### src/rtl/mac_chain_sequencer.sv
// Sequencer for a chain of MAC slices: loads per-tap coefficients, gates the
// shared calculate enable from sample/result handshakes, tracks result validity and flushes the tail.
module mac_chain_sequencer #(
  parameter int NUMBER_TAPS       = 8,
  parameter int DATA_WIDTH        = 16,
  parameter int COEFFICIENT_WIDTH = 16,
  parameter int CHAIN_LATENCY     = 3,
  parameter int FLUSH_LENGTH      = NUMBER_TAPS + CHAIN_LATENCY
) (
  input  logic                                clock,
  input  logic                                reset,
  input  logic                                load_start,
  input  logic                                coef_valid,
  output logic                                coef_ready,
  input  logic signed [COEFFICIENT_WIDTH-1:0] coef_data,
  input  logic                                coef_last,
  input  logic                                in_valid,
  output logic                                in_ready,
  input  logic signed [DATA_WIDTH-1:0]        in_data,
  input  logic                                flush_start,
  output logic                                out_valid,
  input  logic                                out_ready,
  output logic signed [DATA_WIDTH-1:0]        chain_data_in,
  output logic signed [COEFFICIENT_WIDTH-1:0] chain_coefficient,
  output logic [NUMBER_TAPS-1:0]              chain_ce_coefficient,
  output logic                                chain_reset_coefficient,
  output logic                                chain_ce_calculate,
  output logic                                busy,
  output logic                                load_error
);

  localparam int TAP_W   = $clog2(NUMBER_TAPS + 1);
  localparam int FLUSH_W = $clog2(FLUSH_LENGTH + 1);
  localparam logic [TAP_W-1:0]   LAST_TAP   = TAP_W'(NUMBER_TAPS - 1);
  localparam logic [FLUSH_W-1:0] LAST_FLUSH = FLUSH_W'(FLUSH_LENGTH - 1);

  typedef enum logic [1:0] {IDLE, LOAD, RUN, FLUSH} state_t;

  state_t                   state;
  logic [TAP_W-1:0]         tap_idx;
  logic [FLUSH_W-1:0]       flush_cnt;
  logic                     loaded;
  logic                     reload_clr;
  logic [CHAIN_LATENCY-1:0] vld_pipe;
  logic                     step;
  logic                     coef_fire;
  logic                     sample_fire;
  logic                     reload;

  function automatic logic [NUMBER_TAPS-1:0] tap_select(input logic [TAP_W-1:0] idx);
    tap_select = '0;
    for (int i = 0; i < NUMBER_TAPS; i++) begin
      if (idx == TAP_W'(i)) tap_select[i] = 1'b1;
    end
  endfunction

  // The chain only advances when the current result has been taken or is not valid.
  assign out_valid   = vld_pipe[CHAIN_LATENCY-1];
  assign step        = !out_valid || out_ready;
  assign busy        = (state != IDLE);
  assign coef_ready  = (state == LOAD) && !reset;
  assign coef_fire   = coef_valid && coef_ready;
  assign in_ready    = (state == RUN) && step && !reset;
  assign sample_fire = in_valid && in_ready;
  assign reload      = load_start && (state != LOAD);

  // Any fresh load clears the slices; a failed load clears them again one cycle later.
  assign chain_reset_coefficient = reset || reload_clr || reload;

  always_comb begin
    chain_ce_calculate   = 1'b0;
    chain_data_in        = '0;
    chain_coefficient    = '0;
    chain_ce_coefficient = '0;
    if (!reset) begin
      case (state)
        LOAD: begin
          chain_coefficient = coef_data;
          if (coef_fire) chain_ce_coefficient = tap_select(tap_idx);
        end
        RUN: begin
          chain_data_in      = in_data;
          chain_ce_calculate = sample_fire;
        end
        FLUSH: chain_ce_calculate = step;
        default: ;
      endcase
    end
  end

  always_ff @(posedge clock) begin
    if (reset) begin
      state      <= IDLE;
      tap_idx    <= '0;
      flush_cnt  <= '0;
      loaded     <= 1'b0;
      load_error <= 1'b0;
      reload_clr <= 1'b0;
      vld_pipe   <= '0;
    end else begin
      reload_clr <= 1'b0;
      // Validity tags travel with the chain: one shift per calculate enable.
      if (chain_ce_calculate) vld_pipe <= CHAIN_LATENCY'({vld_pipe, 1'b1});
      case (state)
        IDLE: begin
          if (load_start) begin
            state   <= LOAD;
            tap_idx <= '0;
          end else if (loaded) begin
            state <= RUN;
          end
        end
        LOAD: begin
          if (coef_fire) begin
            if (coef_last && tap_idx == LAST_TAP) begin
              state  <= RUN;
              loaded <= 1'b1;
            end else if (coef_last || tap_idx == LAST_TAP) begin
              state      <= IDLE;
              loaded     <= 1'b0;
              load_error <= 1'b1;
              reload_clr <= 1'b1;
            end else begin
              tap_idx <= tap_idx + 1'b1;
            end
          end
        end
        RUN: begin
          if (load_start) begin
            state    <= LOAD;
            tap_idx  <= '0;
            loaded   <= 1'b0;
            vld_pipe <= '0;
          end else if (flush_start) begin
            state     <= FLUSH;
            flush_cnt <= '0;
          end
        end
        FLUSH: begin
          if (load_start) begin
            state    <= LOAD;
            tap_idx  <= '0;
            loaded   <= 1'b0;
            vld_pipe <= '0;
          end else if (chain_ce_calculate) begin
            if (flush_cnt == LAST_FLUSH) begin
              state     <= RUN;
              flush_cnt <= '0;
            end else begin
              flush_cnt <= flush_cnt + 1'b1;
            end
          end
        end
        default: state <= IDLE;
      endcase
    end
  end

endmodule

### config.mk
export PLATFORM = asap7
export DESIGN_NAME = mac_chain_sequencer
export DESIGN_NICKNAME = d
export VERILOG_FILES = /design/src/rtl/mac_chain_sequencer.sv
export SDC_FILE = /design/constraint.sdc
export NUM_CORES = 1
export LEC_CHECK = 0
export BUFFER_PORTS_ARGS = -buffer_cell BUFx3_ASAP7_75t_R
export CAP_MARGIN = 20
export CORE_UTILIZATION = 45
export CORNER = BC
export CTS_CLUSTER_DIAMETER = 5
export CTS_CLUSTER_SIZE = 10
export DETAILED_ROUTE_END_ITERATION = 10
export HOLD_SLACK_MARGIN = 10.0
export PLACE_DENSITY = 0.88
export SLEW_MARGIN = 15
export SYNTH_ARGS = -nofsm -noshare
export SYNTH_HDL_FRONTEND = slang
export SYNTH_SLANG_ARGS = --single-unit
export TNS_END_PERCENT = 10
### constraint.sdc
# times in ps, capacitances in fF
create_clock -name clock -period 170 [get_ports clock]
set_input_delay 17 -clock clock [delete_from_list [all_inputs] [get_ports clock]]
set_output_delay 17 -clock clock [all_outputs]
set_load 1 [all_outputs]
### asap7_excerpts/config.mk
# From asap7/config.mk (excerpt)
# A value set with ?= is a default, which the design's own settings replace.
export DONT_USE_CELLS          = *x1p*_ASAP7* *xp*_ASAP7*
export DONT_USE_CELLS          += SDF* ICG*
export IO_PLACER_H             ?= M4
export IO_PLACER_V             ?= M5
export MIN_ROUTING_LAYER       ?= M2
export MIN_CLK_ROUTING_LAYER   ?= M4
export MAX_ROUTING_LAYER       ?= M7
### asap7_excerpts/tech.lef
# From asap7/lef/asap7_tech_1x_201209.lef (excerpt)
LAYER M1
  TYPE ROUTING ;
  DIRECTION VERTICAL ;
  PITCH 0.036 ;
  WIDTH 0.018 ;
END M1
LAYER M2
  TYPE ROUTING ;
  DIRECTION HORIZONTAL ;
  WIDTH 0.018 ;
  PITCH 0.045 0.036 ;
END M2
LAYER M3
  TYPE ROUTING ;
  DIRECTION VERTICAL ;
  PITCH 0.036 ;
  WIDTH 0.018 ;
END M3
LAYER M4
  TYPE ROUTING ;
  DIRECTION HORIZONTAL ;
  PITCH 0.048 ;
  WIDTH 0.024 ;
END M4
LAYER M5
  TYPE ROUTING ;
  DIRECTION VERTICAL ;
  PITCH 0.048 ;
  WIDTH 0.024 ;
END M5
LAYER M6
  TYPE ROUTING ;
  DIRECTION HORIZONTAL ;
  PITCH 0.064 ;
  WIDTH 0.032 ;
END M6
LAYER M7
  TYPE ROUTING ;
  DIRECTION VERTICAL ;
  PITCH 0.064 ;
  WIDTH 0.032 ;
  TYPE ROUTING ;
  DIRECTION VERTICAL ;
END M7
# From asap7/lef/asap7sc7p5t_28_R_1x_220121a.lef (excerpt)
SITE asap7sc7p5t
  CLASS CORE ;
  SIZE 0.054 BY 0.270 ;
END asap7sc7p5t
### asap7_excerpts/setRC.tcl
# From asap7/setRC.tcl (excerpt)
# Resistance in kohm and capacitance in fF, per um of wire. Final timing uses extracted values instead.
set_layer_rc -layer M2 -resistance 4.62311E-02 -capacitance 1.84542E-01
set_layer_rc -layer M3 -resistance 3.63251E-02 -capacitance 1.53955E-01
set_layer_rc -layer M4 -resistance 2.03083E-02 -capacitance 1.89434E-01
set_layer_rc -layer M5 -resistance 1.93005E-02 -capacitance 1.71593E-01
set_layer_rc -layer M6 -resistance 1.18619E-02 -capacitance 1.76146E-01
set_layer_rc -layer M7 -resistance 1.25311E-02 -capacitance 1.47030E-01
set_wire_rc -signal -resistance 3.23151E-02 -capacitance 1.73323E-01
set_wire_rc -clock -resistance 5.13971E-02 -capacitance 1.44549E-01
### asap7_excerpts/cells.lib
/* An excerpt, not the whole library; the values are those that the flow read. Cells: for some kinds
   of gate, the type with the most instances after synthesis (run 1). Some cells of the worst setup
   path after synthesis (run 1) are included. Delay tables are given for some arcs of that path.
   Where several tables fit an arc's edges, the slowest sets its delay; tables that set no delay on
   this path are left out. Units and nominal conditions, the same in each file, are given once.
   Everything else is left out. */
/* asap7/lib/NLDM/asap7sc7p5t_AO_RVT_FF_nldm_211120.lib.gz */
library (asap7sc7p5t_AO_RVT_FF_nldm_211120) {
  delay_model : table_lookup;
  capacitive_load_unit (1,ff);
  leakage_power_unit : "1pW";
  time_unit : "1ps";
  voltage_unit : "1V";
  input_threshold_pct_fall : 50;
  input_threshold_pct_rise : 50;
  nom_temperature : 0;
  nom_voltage : 0.77;
  output_threshold_pct_fall : 50;
  output_threshold_pct_rise : 50;
  slew_lower_threshold_pct_fall : 10;
  slew_lower_threshold_pct_rise : 10;
  slew_upper_threshold_pct_fall : 90;
  slew_upper_threshold_pct_rise : 90;
  operating_conditions (PVT_0P77V_0C) {
    process : 1;
    temperature : 0;
    voltage : 0.77;
  }
  lu_table_template (delay_template_7x7_x1) {
    variable_1 : input_net_transition;
    variable_2 : total_output_net_capacitance;
  }
  cell (AO32x1_ASAP7_75t_R) {
    area : 0.11664;
    pin (Y) {
      direction : output;
      function : "(A1 * A2 * A3) + (B1 * B2)";
      max_capacitance : 46.08;
      timing () {
        related_pin : "B2";
        timing_sense : positive_unate;
        timing_type : combinational;
        when : "(A1 * A2 * !A3 * B1)";
        cell_fall (delay_template_7x7_x1) {
          index_1 ("5, 10, 20, 40, 80, 160, 320");
          index_2 ("0.72, 1.44, 2.88, 5.76, 11.52, 23.04, 46.08");
          values ( \
            "20.9491, 23.4262, 27.5459, 34.786, 48.3803, 75.12, 128.402", \
            "22.3644, 24.8512, 28.9608, 36.2063, 49.8099, 76.5502, 129.833", \
            "25.5046, 27.9711, 32.1009, 39.3443, 52.9414, 79.6802, 132.964", \
            "31.3721, 33.835, 38.1096, 45.3074, 59.019, 85.7427, 139.036", \
            "39.7385, 42.3619, 46.6577, 54.0337, 67.7743, 94.5449, 147.815", \
            "51.5792, 54.4751, 58.9684, 66.4794, 79.9093, 106.959, 160.443", \
            "68.613, 71.9, 76.836, 84.6859, 98.4374, 125.059, 178.413" \
          );
        }
      }
    }
    pin (A1) {
      direction : input;
      capacitance : 0.555933;
      rise_capacitance : 0.551033;
      fall_capacitance : 0.555933;
    }
    pin (A2) {
      direction : input;
      capacitance : 0.469737;
      rise_capacitance : 0.469737;
      fall_capacitance : 0.466388;
    }
    pin (A3) {
      direction : input;
      capacitance : 0.517448;
      rise_capacitance : 0.517448;
      fall_capacitance : 0.513832;
    }
    pin (B1) {
      direction : input;
      capacitance : 0.485909;
      rise_capacitance : 0.485159;
      fall_capacitance : 0.485909;
    }
    pin (B2) {
      direction : input;
      capacitance : 0.443089;
      rise_capacitance : 0.443089;
      fall_capacitance : 0.437955;
    }
  }
}
/* asap7/lib/NLDM/asap7sc7p5t_INVBUF_RVT_FF_nldm_220122.lib.gz */
library (asap7sc7p5t_INVBUF_RVT_FF_nldm_211120) {
  cell (INVx1_ASAP7_75t_R) {
    area : 0.04374;
    leakage_power () {
      value : 32.6162;
    }
    pin (Y) {
      direction : output;
      function : "!A";
      max_capacitance : 46.08;
    }
    pin (A) {
      direction : input;
      capacitance : 0.683716;
      rise_capacitance : 0.683678;
      fall_capacitance : 0.683716;
    }
  }
}
/* asap7/lib/NLDM/asap7sc7p5t_SIMPLE_RVT_FF_nldm_211120.lib.gz */
library (asap7sc7p5t_SIMPLE_RVT_FF_nldm_250407) {
  lu_table_template (delay_template_7x7) {
    variable_1 : input_net_transition;
    variable_2 : total_output_net_capacitance;
  }
  cell (AND3x1_ASAP7_75t_R) {
    area : 0.08748;
    cell_leakage_power : 64.4823;
    leakage_power () {
      value : 64.4823;
    }
    pin (Y) {
      direction : output;
      function : "(A * B * C)";
      max_capacitance : 46.08;
    }
    pin (A) {
      direction : input;
      capacitance : 0.653322;
      rise_capacitance : 0.652422;
      fall_capacitance : 0.653322;
    }
    pin (B) {
      direction : input;
      capacitance : 0.612447;
      rise_capacitance : 0.612447;
      fall_capacitance : 0.601276;
    }
    pin (C) {
      direction : input;
      capacitance : 0.645417;
      rise_capacitance : 0.645417;
      fall_capacitance : 0.633478;
    }
  }
  cell (NAND2x1_ASAP7_75t_R) {
    area : 0.08748;
    pin (Y) {
      direction : output;
      function : "(!A) + (!B)";
      max_capacitance : 46.08;
      timing () {
        related_pin : "B";
        timing_sense : negative_unate;
        timing_type : combinational;
        cell_fall (delay_template_7x7) {
          index_1 ("5, 10, 20, 40, 80, 160, 320");
          index_2 ("0.72, 1.44, 2.88, 5.76, 11.52, 23.04, 46.08");
          values ( \
            "5.07962, 6.60964, 9.56679, 15.401, 26.994, 50.1675, 96.4414", \
            "6.2146, 8.04685, 11.0664, 16.9149, 28.5445, 51.6913, 98.0291", \
            "7.52647, 9.95867, 13.8238, 19.9753, 31.6101, 54.7895, 101.113", \
            "9.01385, 12.2779, 17.3905, 25.3686, 37.7962, 60.9974, 107.375", \
            "10.4924, 14.7092, 21.5665, 32.2384, 48.427, 73.4517, 119.847", \
            "11.2839, 16.9624, 26.0131, 40.2937, 61.8858, 94.5008, 144.766", \
            "10.0819, 17.6799, 29.8127, 48.5209, 77.6413, 121.129, 186.739" \
          );
        }
      }
    }
    pin (A) {
      direction : input;
      capacitance : 1.07898;
      rise_capacitance : 1.07898;
      fall_capacitance : 1.04531;
    }
    pin (B) {
      direction : input;
      capacitance : 1.08055;
      rise_capacitance : 1.07894;
      fall_capacitance : 1.08055;
    }
  }
}
/* asap7/lib/NLDM/asap7sc7p5t_SEQ_RVT_FF_nldm_220123.lib */
library (asap7sc7p5t_SEQ_RVT_FF_nldm_220123) {
  lu_table_template (delay_template_7x7) {
    variable_1 : input_net_transition;
    variable_2 : total_output_net_capacitance;
  }
  cell (DFFHQNx1_ASAP7_75t_R) {
    area : 0.2916;
    leakage_power () {
      value : 150.698;
    }
    pin (QN) {
      direction : output;
      function : "IQN";
      max_capacitance : 46.08;
      timing () {
        related_pin : "CLK";
        timing_sense : non_unate;
        timing_type : rising_edge;
        cell_rise (delay_template_7x7) {
          index_1 ("5, 10, 20, 40, 80, 160, 320");
          index_2 ("0.72, 1.44, 2.88, 5.76, 11.52, 23.04, 46.08");
          values ( \
            "33.7549, 37.0862, 42.5329, 51.6495, 67.6078, 98.0141, 158.312", \
            "35.3278, 38.6193, 44.0722, 53.2093, 69.1807, 99.5755, 159.863", \
            "37.8917, 41.225, 46.6707, 55.7888, 71.7458, 102.15, 162.447", \
            "41.5975, 44.9369, 50.3807, 59.4977, 75.4545, 105.863, 166.15", \
            "46.4214, 49.7606, 55.2055, 64.3239, 80.2705, 110.691, 170.977", \
            "52.6827, 56.0193, 61.4665, 70.5944, 86.5556, 116.977, 177.287", \
            "60.1412, 63.481, 68.9239, 78.0464, 94.0076, 124.42, 184.711" \
          );
        }
      }
    }
    pin (CLK) {
      direction : input;
      capacitance : 0.52201;
      rise_capacitance : 0.517449;
      fall_capacitance : 0.52201;
    }
    pin (D) {
      direction : input;
      capacitance : 0.62135;
      rise_capacitance : 0.62135;
      fall_capacitance : 0.619256;
    }
    ff (IQN,IQNN) {
      clocked_on : "CLK";
      next_state : "!D";
    }
  }
}
-- Word level (Yosys, flattened, before mapping)
Index checks and enable logic that the tools add are counted.
- add/subtract/negate cells: 2
- eq/ne operators: 26
- muxes and demuxes: 48
- bitwise operators: 3
- reduce and logical (&&, ||, !) cells: 26
- operators with widths (cell ; count):
    two-way mux 16 bit ; 4
    two-way mux 4 bit ; 9
    two-way mux 8 bit ; 3
    two-way mux 2 bit ; 10
    equality test 4 x 3 -> 1 bit (second input constant) ; 4
    one-hot mux 4 bit (2 select lines) ; 2
    two-way mux 1 bit ; 14
    != test 2 bit (second input constant) ; 7
    != test 3 bit (second input constant) ; 4
    AND reduction 4 bit ; 3
    two-way mux 3 bit ; 3
    adder 4 x 1 -> 4 bit (second input constant) ; 2
    equality test 4 x 2 -> 1 bit (second input constant) ; 2
    one-hot mux 2 bit (4 select lines) ; 1
    logical AND 1 bit ; 7
    != test 2 x 1 -> 1 bit (second input constant) ; 3
    AND reduction 6 bit ; 1
    nonzero test 2 bit ; 3
    AND reduction 5 bit ; 1
    equality test 2 bit (second input constant) ; 2
    equality test 4 x 1 -> 1 bit (second input constant) ; 1
    equality test 4 bit (second input constant) ; 1
    logical NOT 4 bit ; 1
    logical OR 1 bit ; 4
    9 further kinds ; 13
- register bits after elaboration: 16
- input port bits: 40
- output and inout port bits: 47

-- Logic depth before layout (Yosys ltp)
Gate-level depths: netlist (run 1).
- depth in word-level cells: 10
- depth in mapped cells: 8

-- Least setup slack after synthesis (run 1)
No wires, ideal clock.
- kind: reg-to-reg
- start point: register state[1]
- end point: register tap_idx[2]
- library setup time: 15.4 ps
- arrival time: 149.1 ps
- required time: 154.6 ps
- slack: 5.5 ps
- stages on the path, launching flop included: 6
- clock period less this slack: 164.5 ps
- cell sequence: DFFHQNx1 -> BUFx2 -> NAND2x1 -> AO32x1 -> AO21x1 -> AOI21x1
- longest elaborated chain between the ends: 5
- elaborated cells between the ends (all ways): 13
- classes of those cells: eq/ne (7); mux (1); reduce/logical (5)
- ends and longest elaborated chain (what ; line ; RTL):
    from (decl) ; 39 ; state_t state;
    from (signal assigned) ; 93 ; state <= IDLE;
    from (signal assigned) ; 107 ; state <= LOAD;
    from (signal assigned) ; 110 ; state <= RUN;
    equality test 2 x 1 -> 1 bit ; 61, 104 ;
    logical AND 1 bit ; 61 ; assign coef_ready = (state == LOAD) && !reset;
    logical AND 1 bit ; 62 ; assign coef_fire = coef_valid && coef_ready;
    != test 2 bit (no line) ; n/a ;
    AND reduction 4 bit (no line) ; n/a ;
    to (signal assigned) ; 124 ; tap_idx <= tap_idx + 1'b1;
    to (decl) ; 40 ; logic [TAP_W-1:0] tap_idx;
Several ways; a longest one is shown, not always the timed one.
A chain may end at the register's enable or synchronous reset.

-- Worst setup path after layout (run 1)
- start point: register state[0]
- end point: output port chain_ce_coefficient[4]
- longest elaborated chain between the ends: 6
- ends and longest elaborated chain (what ; line ; RTL):
    equality test 2 x 1 -> 1 bit (*) ; 61, 76 ;
    logical AND 1 bit ; 61 ;
    logical AND 1 bit ; 62 ;
    two-way mux 8 bit ; 79 ; if (coef_fire) chain_ce_coefficient = tap_select(tap_idx);
    two-way mux 8 bit (*) ; 76 ; case (state)
    two-way mux 8 bit (*) ; 75 ; if (!reset) begin
    to (decl) ; 25 ; output logic [NUMBER_TAPS-1:0] chain_ce_coefficient,
Every way passes the cells marked *; elsewhere a longest branch is shown, timed or not.

-- Use of the excerpt's cells after synthesis (run 1)
- cells by type (cell ; count ; area of all instances (um^2)):
    AND3x1 ; 30 ; 2.624
    INVx1 ; 18 ; 0.787
    DFFHQNx1 ; 16 ; 4.666
    NAND2x1 ; 6 ; 0.525
    AO32x1 ; 2 ; 0.233
    other types (21) ; 93 ; 9.448
    total ; 165 ; 18.283

-- Slew, load and delay along the worst setup path after synthesis (run 1)
No wires, ideal clock.
- kind: reg-to-reg
- launch clock arrival: 0.0 ps
- arc by arc (cell ; arc ; edge in and out ; input slew (ps) ; output load (fF) ; cell delay (ps) ; arrival at the output (ps)):
    DFFHQNx1 ; CLK -> QN ; rise -> rise ; 0.0 ; 4.98 ; 47.6 ; 47.6
    BUFx2 ; A -> Y ; rise -> rise ; 37.6 ; 6.94 ; 28.4 ; 76.1
    NAND2x1 ; B -> Y ; rise -> fall ; 24.0 ; 2.28 ; 12.8 ; 88.9
    AO32x1 ; B2 -> Y ; fall -> fall ; 16.9 ; 3.24 ; 32.0 ; 120.9
    AO21x1 ; A1 -> Y ; fall -> fall ; 20.5 ; 1.09 ; 19.9 ; 140.8
    AOI21x1 ; A2 -> Y ; fall -> rise ; 9.2 ; 0.62 ; 8.3 ; 149.1
- arrival time: 149.1 ps
- required time: 154.6 ps
- slack: 5.5 ps

==> implementation parameters, run 1 <==
Parameter                              Value

Status
  Run status ... finished with violations
  Violations in the final reports ... setup timing

Setup path
  CP Cell Sequence ... INVx2, AND4x2, AND3x1, AND3x1, BUFx3
  Reg2Reg Depth ... 8
  Critical path launch point type ... register
  End of the worst register-to-register path ... tap_idx[0]
  Critical Path Start ... state[0]
  Critical path class ... register to output port
  Critical path fanouts, max ... 4
  Delay contributed by the slowest stage of the critical path ... 44 ps
  Reg-to-reg slack, setup ... -12 ps
  Endpoint type of the worst setup path ... output port
  R2r startpoint ... state[0]
  WP data arrival ... 176 ps
  Cell type with the highest occurrence count on the critical path ... AND3x1_ASAP7_75t_R
  Cell family contributing the most delay on the critical path ... simple AND/OR/NAND/NOR gates
  Termination of the worst setup path ... chain_ce_coefficient[4]
  Worst Path Required ... 153 ps
  Path length in cells of the critical path ... 5
  Count of buffering cells on the critical path with inverters included ... 2
  Worst path slowest cell ... DFFHQNx1_ASAP7_75t_R

Logic synthesis
  Syn Nets ... 205
  Number of distinct library cells after synthesis ... 26
  Per-instance average area after synthesis ... 0.1108 µm²
  Netlist area before placement ... 18.28 µm²
  Most repeated cell in the gate-level netlist after synthesis ... AND3x1_ASAP7_75t_R
  Number of warnings printed during yosys synthesis ... 1
  Async set-reset flop share out of synthesis ... 0%
  Proportion of netlist area held by the largest area contributor ... 25.52%
  Total of flip-flops plus latches after synthesis ... 16
  Post-synthesis cell type with the largest combined area ... DFFHQNx1_ASAP7_75t_R
  Ys flop type ... DFFHQNx1_ASAP7_75t_R
  Top cells by area in the synthesized netlist ... DFFHQNx1_ASAP7_75t_R (26%), AND3x1_ASAP7_75t_R (14%), AND2x2_ASAP7_75t_R (9.6%)
  Cell count after synthesis ... 165
  Most numerous cell types in the synthesized netlist ... AND3x1_ASAP7_75t_R (30), AND2x2_ASAP7_75t_R (20), INVx1_ASAP7_75t_R (18)
  Seq/Total Area, Yosys ... 25.52%

STA
  Final setup violation count ... 48
  Final critical path time including I/O delays and setup ... 193.4 ps
  Worst slew margin relative to its limit ... 86.95%
  Final cycle utilization of the critical path ... 113.8%
  Actual transition at the worst max-transition pin ... 41.76 ps
  Endpoints failing hold ... 0
  RSZ-0062 raised after global routing ... true
  Final setup slack of the worst path ... -23.45 ps
  Skew final ... 2.831 ps
  Pins over their slew limit ... 0
  Peak clock frequency supported by timing ... 5169 MHz

Floorplanning
  Floorplan die area ... 70.12 µm²
  Area of the core ... 39.23 µm²
  I/O pin cnt ... 87
  Chip height ... 8.374 µm
  Number of rows in the core area ... 23
  Horizontal die dimension ... 8.374 µm
  Starting utilization of the core area ... 46.60%

Global routing
  Wire length of the first global-routing pass ... 813 µm
  GRT Resource Usage Total ... 9.012%
  Largest net degree at the start of global routing ... 24
  Global route total overflow ... 0
  Via count of the first global-routing pass ... 1738

Place
  IO buf count ... 86
  Final weighted congestion in routability-driven placement ... 0.5296
  Placed cell area ... 27.41 µm²
  Total half-perimeter wirelength after legalization and detailed placement ... 412.7 µm

Drt
  Average vias per placed instance ... 6.139
  Post-detailed-route count of antenna-violating nets ... 0
  Total via count in the routed design ... 1940
  Wirelength, routed ... 514 µm
  Initial DRC count ... 27
  WL/cell ... 1.627 µm
  Drc violations ... 0
  Number of optimization iterations in the first detailed-route pass ... 3

Finish
  Area of all placed cells without fillers ... 29.00 µm²
  Fraction of final layout cells sized beyond drive strength 1 ... 60.37%
  N_diodes ... 0
  Area of the multi-input gates ... 11.53 µm²
  Reg area ... 4.680 µm²
  Final net count ... 311
  Utilization after layout ... 73.91%
  Number of fill cells ... 214
  Area growth, synth to finish ... 58.62%

CTS
  Clock slew seen by the registers of the worst setup and hold paths ... 22 ps
  Maximum count of clock buffers along a single path ... 2
  Number of clock buffers inserted by TritonCTS ... 3
  Clock tree from TritonCTS ... built
  CTS HTree Levels ... 1
  Cell at the root of the clock tree ... BUFx2_ASAP7_75t_R
  Clock latency of the later-clocked register in the worst-skew pair ... 33 ps
  Sink count of the clock tree ... 16

Pwr
  PD cells ... 12320 nW/µm²
  Share of total power in the clock network ... 23.9%
  Internal power contribution ... 256.2 µW
  Sequential Power Share ... 41.1%
  Combinational cell fraction of total power ... 35.0%
  Leakage power ... 21.54 nW
  Net load switching power ... 101.1 µW
  Switch share ... 28.30%
  Maximum ir drop on the vdd rail ... 4044 µV
  Total power after layout ... 357.4 µW

Run
  Number of maximum-capacitance violations ... 0

Hold path
  Min-Delay Path Class ... primary input to register
## through the flow
stage / setup slack, ps / std cells / TNS [ps] / hold WS, ps
after floorplan: 5.519 / 165 / 0 / 13.75
after global placement: 7.675 / 301 / 0 / 30.92
after detailed placement: 6.374 / 301 / 0 / 31.06
after CTS: -23.17 / 314 / -680.1 / 11.46
after global routing: -28.23 / 316 / -941.7 / 11.87
final: -23.45 / 316 / -696.1 / 12.50
## how the worst min path moves through the flow
stage,end,depth (start not counted),from
CTS,tap_idx[2],4,coef_valid
detailed placement,tap_idx[1],2,reset
global placement,tap_idx[1],2,reset
global route,tap_idx[2],4,coef_valid
floorplan,reload_clr,1,coef_last
finish,tap_idx[2],4,coef_valid
## area by class of cell
class	count	share of cell area, %
Inverter	19	3.067
Multi-Input combinational cell	117	39.77
Timing Repair Buffer	114	35.24
Tap cell	46	4.625
Sequential cell	16	16.14
Clock buffer	4	1.156
## repair_timing
action                                  4_1_cts  5_1_grt
endpoints found under the setup margin       44       48
setup buffers                                 4        2
hold buffers                                  5        0
pin swaps                                     2        3
endpoints found under the hold margin         5        0
gates resized for setup                       8        4
## flip-flops by register name (all words and copies together), names as in the netlist
register    count
tap_idx         4
loaded          1
vld_pipe        3
reload_clr      1
state           2
flush_cnt       4
load_error      1
## power groups by stage
stage	Sequential [mW]	Combinational, mW	Clock [mW]
after floorplan	0.152	0.0627	0
after global placement	0.152	0.115	0
after detailed placement	0.152	0.115	0
after CTS	0.147	0.123	0.0867
after global routing	0.147	0.130	0.0902
final	0.147	0.125	0.0855
## tightest hold or removal path, cell delays in order
cell and delay (ps):
BUFx3_ASAP7_75t_R 12, NAND2x2_ASAP7_75t_R 9, OR4x1_ASAP7_75t_R 13, AOI21x1_ASAP7_75t_R 7
## layout by cell type, fill, tap and decap left out
| cell | n |
|---|---|
| OR3x1_ASAP7_75t_R | 5 |
| AND4x1_ASAP7_75t_R | 3 |
| INVx2_ASAP7_75t_R | 1 |
| DFFHQNx1_ASAP7_75t_R | 15 |
| INVx1_ASAP7_75t_R | 17 |
| OR2x2_ASAP7_75t_R | 4 |
| OR4x1_ASAP7_75t_R | 6 |
| DFFHQNx2_ASAP7_75t_R | 1 |
| NOR2x2_ASAP7_75t_R | 2 |
| BUFx6f_ASAP7_75t_R | 5 |
| AND3x4_ASAP7_75t_R | 1 |
| OA211x2_ASAP7_75t_R | 7 |
| AND2x2_ASAP7_75t_R | 20 |
| AOI21x1_ASAP7_75t_R | 7 |
| AOI22x1_ASAP7_75t_R | 1 |
| AND3x2_ASAP7_75t_R | 1 |
| NAND2x2_ASAP7_75t_R | 1 |
| INVx4_ASAP7_75t_R | 1 |
| BUFx2_ASAP7_75t_R | 8 |
| BUFx3_ASAP7_75t_R | 103 |
| AOI211x1_ASAP7_75t_R | 2 |
| OAI21x1_ASAP7_75t_R | 2 |
| OA21x2_ASAP7_75t_R | 5 |
| AO21x1_ASAP7_75t_R | 8 |
| BUFx4f_ASAP7_75t_R | 2 |
| AO32x1_ASAP7_75t_R | 2 |
| NAND2x1_ASAP7_75t_R | 6 |
| AND4x2_ASAP7_75t_R | 1 |
| AND3x1_ASAP7_75t_R | 28 |
| NOR2x1_ASAP7_75t_R | 5 |
## cells by family (layout without fill, tap and decap cells)
family	count (synthesis)	count (layout)	share of synthesized area [%]
simple gates	83	83	41.55
flops	16	16	25.52
buf+inv	32	137	12.12
compound gates	34	34	20.81
## metal layers
metal | share of wire, % | vias up | wire length [µm] | global-route usage [%]
M7 | 0 | - | 0 | 0
M3 | 40 | 189 | 208 | 16.45
M6 | 0 | 0 | 0 | 0
M1 | - | 775 | - | -
M5 | 3.3 | 0 | 17 | 2.033
M2 | 39 | 957 | 200 | 21.44
M4 | 17 | 19 | 88 | 4.174
No activity file was read; power rests on OpenSTA's default activity.
==> run 2, diff against run 1 <==
--- a/config.mk
+++ b/config.mk
@@ -13,7 +13,7 @@
 export CTS_CLUSTER_SIZE = 10
 export DETAILED_ROUTE_END_ITERATION = 10
 export HOLD_SLACK_MARGIN = 10.0
-export PLACE_DENSITY = 0.88
+export PLACE_DENSITY_LB_ADDON = 0.12
 export SLEW_MARGIN = 15
 export SYNTH_ARGS = -nofsm -noshare
 export SYNTH_HDL_FRONTEND = slang
==> implementation parameters, run 2 (synthesis gave the netlist of run 1 again) <==
Parameter                              Value

Setup path
  Critical path fanouts, max ... 6 (+2)
  Critical path launch point type ... register
  Delay contributed by the slowest stage of the critical path ... 44 ps (about the same)
  Count of buffering cells on the critical path with inverters included ... 2 (unchanged)
  End of the worst register-to-register path ... flush_cnt[1]
  Worst Path Required ... 153 ps (about the same)
  Cell family contributing the most delay on the critical path ... simple AND/OR/NAND/NOR gates
  Reg2Reg Depth ... 6 (-2)
  Endpoint type of the worst setup path ... output port
  Reg-to-reg slack, setup ... 4 ps (+16 ps)
  WP data arrival ... 176 ps (about the same)
  Critical path class ... register to output port
  Cell type with the highest occurrence count on the critical path ... AND3x1_ASAP7_75t_R
  CP Cell Sequence ... INVx2, AND4x2, AND3x1, AND3x1, BUFx3
  R2r startpoint ... state[0]
  Worst path slowest cell ... DFFHQNx1_ASAP7_75t_R

Floorplanning
  Starting utilization of the core area ... 46.60% (unchanged)
  Area of the core ... 39.23 µm² (unchanged)
  Horizontal die dimension ... 8.374 µm (unchanged)
  Floorplan die area ... 70.12 µm² (unchanged)
  I/O pin cnt ... 87 (unchanged)
  Number of rows in the core area ... 23 (unchanged)
  Chip height ... 8.374 µm (unchanged)

Finish
  Commonest non-fill, non-tap cell in the layout ... BUFx3_ASAP7_75t_R
  Area growth, synth to finish ... 58.54% (about the same)
  Area of all placed cells without fillers ... 28.99 µm² (about the same)
  Largest regs ... flush_cnt x4, tap_idx x4, vld_pipe x3
  Fraction of final layout cells sized beyond drive strength 1 ... 60.59% (+0.22 points)
  Filler-free cell count of the finished design ... 315 (-0.32%)
  Leading cell types in the layout, fill and taps excluded ... BUFx3_ASAP7_75t_R (103), AND3x1_ASAP7_75t_R (29), AND2x2_ASAP7_75t_R (20)
  Utilization after layout ... 73.88% (about the same)
  N_diodes ... 0 (unchanged)
  Final net count ... 310 (-0.32%)

Pwr
  PD cells ... 12370 nW/µm² (+0.34%)
  Total power after layout ... 358.4 µW (+0.29%)
  Maximum ir drop on the vdd rail ... 4079 µV (+0.87%)
  Leakage power ... 21.58 nW (+0.22%)

Hold path
  Hold-critical path endpoint ... loaded
  Startpoint of the lowest-slack hold path ... coef_valid
  WHS Path Cells ... 3 (-1)
  Min-Delay Path Class ... primary input to register

Status
  Run status ... finished with violations
  Violations in the final reports ... setup timing

Drt
  M2 wire length ... 163 µm (-19%)
  Post-detailed-route count of antenna-violating nets ... 0 (unchanged)
  WL/cell ... 1.524 µm (-6.3%)
  Drc violations ... 0 (unchanged)
  M4 WL ... 83 µm (-5.7%)
  Total via count in the routed design ... 1871 (-3.6%)
  Total length of routed M3 wires ... 203 µm (-2.4%)
  Wirelength, routed ... 480 µm (-6.6%)
  Initial DRC count ... 25 (-7.4%)
  Average vias per placed instance ... 5.940 (-3.3%)
  Number of optimization iterations in the first detailed-route pass ... 4 (+1)

STA
  Worst slew margin relative to its limit ... 87.37% (+0.42 points)
  Total negative slack ... -557.5 ps (+138.6 ps)
  Endpoints failing hold ... 0 (unchanged)
  Final critical path time including I/O delays and setup ... 192.9 ps (-0.4988 ps)
  Peak clock frequency supported by timing ... 5183 MHz (+0.26%)
  Final setup slack of the worst path ... -22.95 ps (+0.4988 ps)
  Hold_ws ... 12.17 ps (-0.3273 ps)
  RSZ-0062 raised after global routing ... true
  Final cycle utilization of the critical path ... 113.5% (-0.29 points)
  Final setup violation count ... 43 (-10%)
  Pins over their slew limit ... 0 (unchanged)
  Skew final ... 2.014 ps (-0.8179 ps)
  Actual transition at the worst max-transition pin ... 40.41 ps (-1.354 ps)

CTS
  Sink count of the clock tree ... 16 (unchanged)
  Maximum count of clock buffers along a single path ... 2 (unchanged)
  Clock tree from TritonCTS ... built
  CTS HTree Levels ... 1 (unchanged)
  Cell at the root of the clock tree ... BUFx2_ASAP7_75t_R
  Clock slew seen by the registers of the worst setup and hold paths ... 22 ps (about the same)
  Number of clock buffers inserted by TritonCTS ... 3 (unchanged)
  Clock latency of the later-clocked register in the worst-skew pair ... 33 ps (about the same)

Place
  Placed cell area ... 27.61 µm² (+0.74%)
  Setup Slack @ Placement ... 7.622 ps (+1.248 ps)
  Cell count after placement ... 304 (+1.0%)
  Final weighted congestion in routability-driven placement ... 0.5285 (-0.21%)
  Total half-perimeter wirelength after legalization and detailed placement ... 407.7 µm (-1.2%)
  IO buf count ... 86 (unchanged)

Global routing
  Global route total overflow ... 0 (unchanged)
  Fraction of M2 tracks used by global routing ... 18.92% (-2.5 points)
  Largest net degree at the start of global routing ... 19 (-21%)
  Wire length of the first global-routing pass ... 779 µm (-4.2%)
  GRT Resource Usage Total ... 8.590% (-0.42 points)
  Via count of the first global-routing pass ... 1755 (+0.98%)
  M4 Track Usage GR ... 4.053% (-0.12 points)
  Busiest layer in global routing ... M2
  Global-route M3 utilization ... 16.36% (-0.093 points)

Run
  Number of maximum-capacitance violations ... 0 (unchanged)
==> run 2: cell type report <==
class	count	area, µm²
clock buffers	4	0.3353
fillers	241	10.25
inverters	19	0.8894
multi-input cells	117	11.65
flip-flops and latches	16	4.666
well taps	46	1.341
repair buffers	113	10.10
==> run 2: tightest hold or removal path, cell delays in order <==
cell and delay, ps:
BUFx3_ASAP7_75t_R 12, AND3x1_ASAP7_75t_R 13, OA21x2_ASAP7_75t_R 16
==> run 2: how the worst max path moves through the flow <==
stage / startpoint / endpoint / slack [ps] / depth (start not counted)
detailed placement: state[0] / flush_cnt[1] / 8 / 6
global placement: state[0] / flush_cnt[1] / 9 / 6
floorplan: state[1] / tap_idx[2] / 6 / 5
CTS: state[0] / chain_ce_coefficient[5] / -26 / 5
finish: state[0] / chain_ce_coefficient[4] / -23 / 5
global route: state[0] / chain_ce_coefficient[6] / -28 / 5
==> run 2: power by group <==
group,internal (mW),switching [mW]
Clock,0.0381,0.0483
Sequential,0.144,0.00209
Combinational,0.0735,0.0520
Total,0.256,0.102
==> run 2: repair_timing <==
item	4_1_cts	5_1_grt
pin swaps	16	12
setup buffers	1	1
setup endpoints to repair	44	46
resized for setup	5	9
hold buffers	5	0
hold endpoints to repair	6	0
==> run 2: routing by layer <==
metal  vias to the layer above  share of wire (%)
M1                         773                  -
M2                         904                 34
M3                         157                 42
M4                          37                 17
M5                           0                6.0
M6                           0                  0
M7                           -                  0
==> run 3, diff against run 2 <==
--- a/config.mk
+++ b/config.mk
@@ -13,6 +13,7 @@
 export CTS_CLUSTER_SIZE = 10
 export DETAILED_ROUTE_END_ITERATION = 10
 export HOLD_SLACK_MARGIN = 10.0
+export MAX_ROUTING_LAYER = M5
 export PLACE_DENSITY_LB_ADDON = 0.12
 export SLEW_MARGIN = 15
 export SYNTH_ARGS = -nofsm -noshare
==> implementation parameters, run 3 (synthesis gave the netlist of run 1 again) <==
Parameter                              Value

Floorplanning
  I/O pin cnt ... 87 (unchanged)
  Floorplan die area ... 70.12 µm² (unchanged)
  Starting utilization of the core area ... 46.60% (unchanged)
  Area of the core ... 39.23 µm² (unchanged)
  Horizontal die dimension ... 8.374 µm (unchanged)
  Number of rows in the core area ... 23 (unchanged)
  Chip height ... 8.374 µm (unchanged)

Setup path
  Worst Path Required ... 153 ps (about the same)
  Critical path class ... register to output port
  R2r startpoint ... state[0]
  Critical Path Start ... state[0]
  Endpoint type of the worst setup path ... output port
  WP data arrival ... 171 ps (-5 ps)
  Critical path fanouts, max ... 5 (-1)
  Critical path launch point type ... register

Status
  Run status ... finished with violations
  Violations in the final reports ... setup timing

Place
  Setup Slack @ Placement ... 7.909 ps (+0.2869 ps)
  Final weighted congestion in routability-driven placement ... 0.5658 (+7.1%)
  Total half-perimeter wirelength after legalization and detailed placement ... 398.9 µm (-2.2%)
  IO buf count ... 86 (unchanged)

Pwr
  Share of total power in the clock network ... 20.2% (-3.9 points)
  Leakage power ... 21.35 nW (-1.1%)
  Sequential Power Share ... 43.2% (+2.3 points)
  PD cells ... 11750 nW/µm² (-5.0%)
  Internal power contribution ... 241.3 µW (-5.7%)
  Maximum ir drop on the vdd rail ... 4029 µV (-1.2%)
  Combinational cell fraction of total power ... 36.6% (+1.6 points)
  Switch share ... 28.83% (+0.26 points)
  Net load switching power ... 97.73 µW (-4.6%)

Hold path
  Startpoint of the lowest-slack hold path ... coef_valid
  Min-Delay Path Class ... primary input to register

Run
  Number of maximum-capacitance violations ... 0 (unchanged)

Finish
  Area growth, synth to finish ... 57.82%
  N_diodes ... 0 (unchanged)
  Final net count ... 311 (+0.32%)
  Leading cell types in the layout, fill and taps excluded ... BUFx3_ASAP7_75t_R (105), AND3x1_ASAP7_75t_R (28), AND2x2_ASAP7_75t_R (20)
  Commonest non-fill, non-tap cell in the layout ... BUFx3_ASAP7_75t_R
  Fraction of final layout cells sized beyond drive strength 1 ... 59.85% (-0.74 points)
  Largest regs ... flush_cnt x4, tap_idx x4, vld_pipe x3

STA
  RSZ-0062 raised after global routing ... true
  Final setup slack of the worst path ... -17.94 ps (+5.011 ps)
  Skew final ... 1.821 ps (-0.1927 ps)
  Final cycle utilization of the critical path ... 110.6% (-2.9 points)
  Actual transition at the worst max-transition pin ... 42.96 ps (+2.557 ps)
  Peak clock frequency supported by timing ... 5321 MHz (+2.7%)
  Pins over their slew limit ... 0 (unchanged)
  Worst slew margin relative to its limit ... 86.57% (-0.80 points)
  Final critical path time including I/O delays and setup ... 187.9 ps (-5.011 ps)
  Total negative slack ... -408.8 ps (+148.7 ps)
  Endpoints failing hold ... 0 (unchanged)
  Final setup violation count ... 45 (+4.7%)

Global routing
  Largest net degree at the start of global routing ... 19 (unchanged)
  Wire length of the first global-routing pass ... 778 µm (-0.13%)
  GRT Resource Usage Total ... 11.28% (+2.7 points)
  Global route total overflow ... 0 (unchanged)
  Via count of the first global-routing pass ... 1721 (-1.9%)

CTS
  Cell at the root of the clock tree ... BUFx2_ASAP7_75t_R
  CTS HTree Levels ... 1 (unchanged)
  Number of clock buffers inserted by TritonCTS ... 3 (unchanged)
  Clock latency of the later-clocked register in the worst-skew pair ... 32 ps (about the same)
  Clock tree from TritonCTS ... built
  Sink count of the clock tree ... 16 (unchanged)
  Maximum count of clock buffers along a single path ... 2 (unchanged)
  Clock slew seen by the registers of the worst setup and hold paths ... 20 ps (-2 ps)

Drt
  Number of optimization iterations in the first detailed-route pass ... 3 (-1)
  Total via count in the routed design ... 1848 (-1.2%)
  Wirelength, routed ... 485 µm (+1.0%)
  Initial DRC count ... 23 (-8.0%)
  Drc violations ... 0 (unchanged)
  Post-detailed-route count of antenna-violating nets ... 0 (unchanged)
  Average vias per placed instance ... 5.867 (-1.2%)
  WL/cell ... 1.540 µm (+1.0%)
## run 3: changes by cell type in the layout (fill, tap and decap cells not counted)
cell and change:
OR3x1_ASAP7_75t_R +1, AND3x4_ASAP7_75t_R +1, OR3x2_ASAP7_75t_R -1, AND3x1_ASAP7_75t_R -1, NOR2x1_ASAP7_75t_R +1, BUFx3_ASAP7_75t_R +2
BUFx6f_ASAP7_75t_R -2, NAND2x2_ASAP7_75t_R -1, NAND2x1_ASAP7_75t_R +1, NOR2x2_ASAP7_75t_R -1
## run 3: worst paths after layout
check	endpoint	slack (ps)	cells after the start
worst min-delay path	loaded	13	3
worst max-delay path	chain_ce_coefficient[0]	-18	5
worst max register to register	flush_cnt[3]	-1	6
worst min register to register	flush_cnt[3]	45	2
## run 3: area by class of cell
class,count,area (µm²)
clock buffer,3,0.2187
sequential,16,4.666
timing repair buffer,114,10.10
tap,46,1.341
multi-input combinational,117,11.63
fill,225,10.38
inverter,19,0.8894
## run 3: worst max-delay path: stages, from the launching register on
cell and delay, ps:
DFFHQNx1_ASAP7_75t_R 43, INVx2_ASAP7_75t_R 10, AND4x2_ASAP7_75t_R 31, AND3x4_ASAP7_75t_R 23, AND3x1_ASAP7_75t_R 18, BUFx3_ASAP7_75t_R 13
## run 3: what timing repair did
action                                  4_1_cts  5_1_grt
pin swaps                                    17       10
hold buffers                                  5        0
setup buffers                                 2        1
hold endpoints to repair                      5        0
gates resized for setup                       7        2
endpoints found under the setup margin       44       46
## run 3: metrics by stage
step | std cells | area (µm²) | utilization, % | hold slack, ps | total power, mW
5_1_grt | 315 | 28.85 | 73.54 | 12.53 | 0.3487
4_1_cts | 314 | 28.72 | 73.21 | 12.61 | 0.3391
3_5_place_dp | 304 | 27.61 | 70.38 | 31.49 | 0.2688
3_3_place_gp | 304 | 27.61 | 70.38 | 31.36 | 0.2683
2_1_floorplan | 165 | 18.28 | - | 13.75 | 0.2149
6_report | 315 | 28.85 | 73.54 | 12.90 | 0.3391
## run 3: metal layers
layer	global-route usage [%]	vias to the layer above	wire length, µm	part of all wire (%)
M1	-	774	-	-
M2	19.71	906	181	37
M3	15.94	136	202	42
M4	3.932	32	71	15
M5	2.795	0	31	6.4
M6	-	0	0	0
M7	-	-	0	0
## run 3: power groups by stage
stage / logic [mW] / clock network [mW] / registers [mW]
3_5_place_dp: 0.117 / 0 / 0.152
2_1_floorplan: 0.0627 / 0 / 0.152
5_1_grt: 0.129 / 0.0727 / 0.147
3_3_place_gp: 0.116 / 0 / 0.152
6_report: 0.124 / 0.0685 / 0.147
4_1_cts: 0.123 / 0.0693 / 0.146
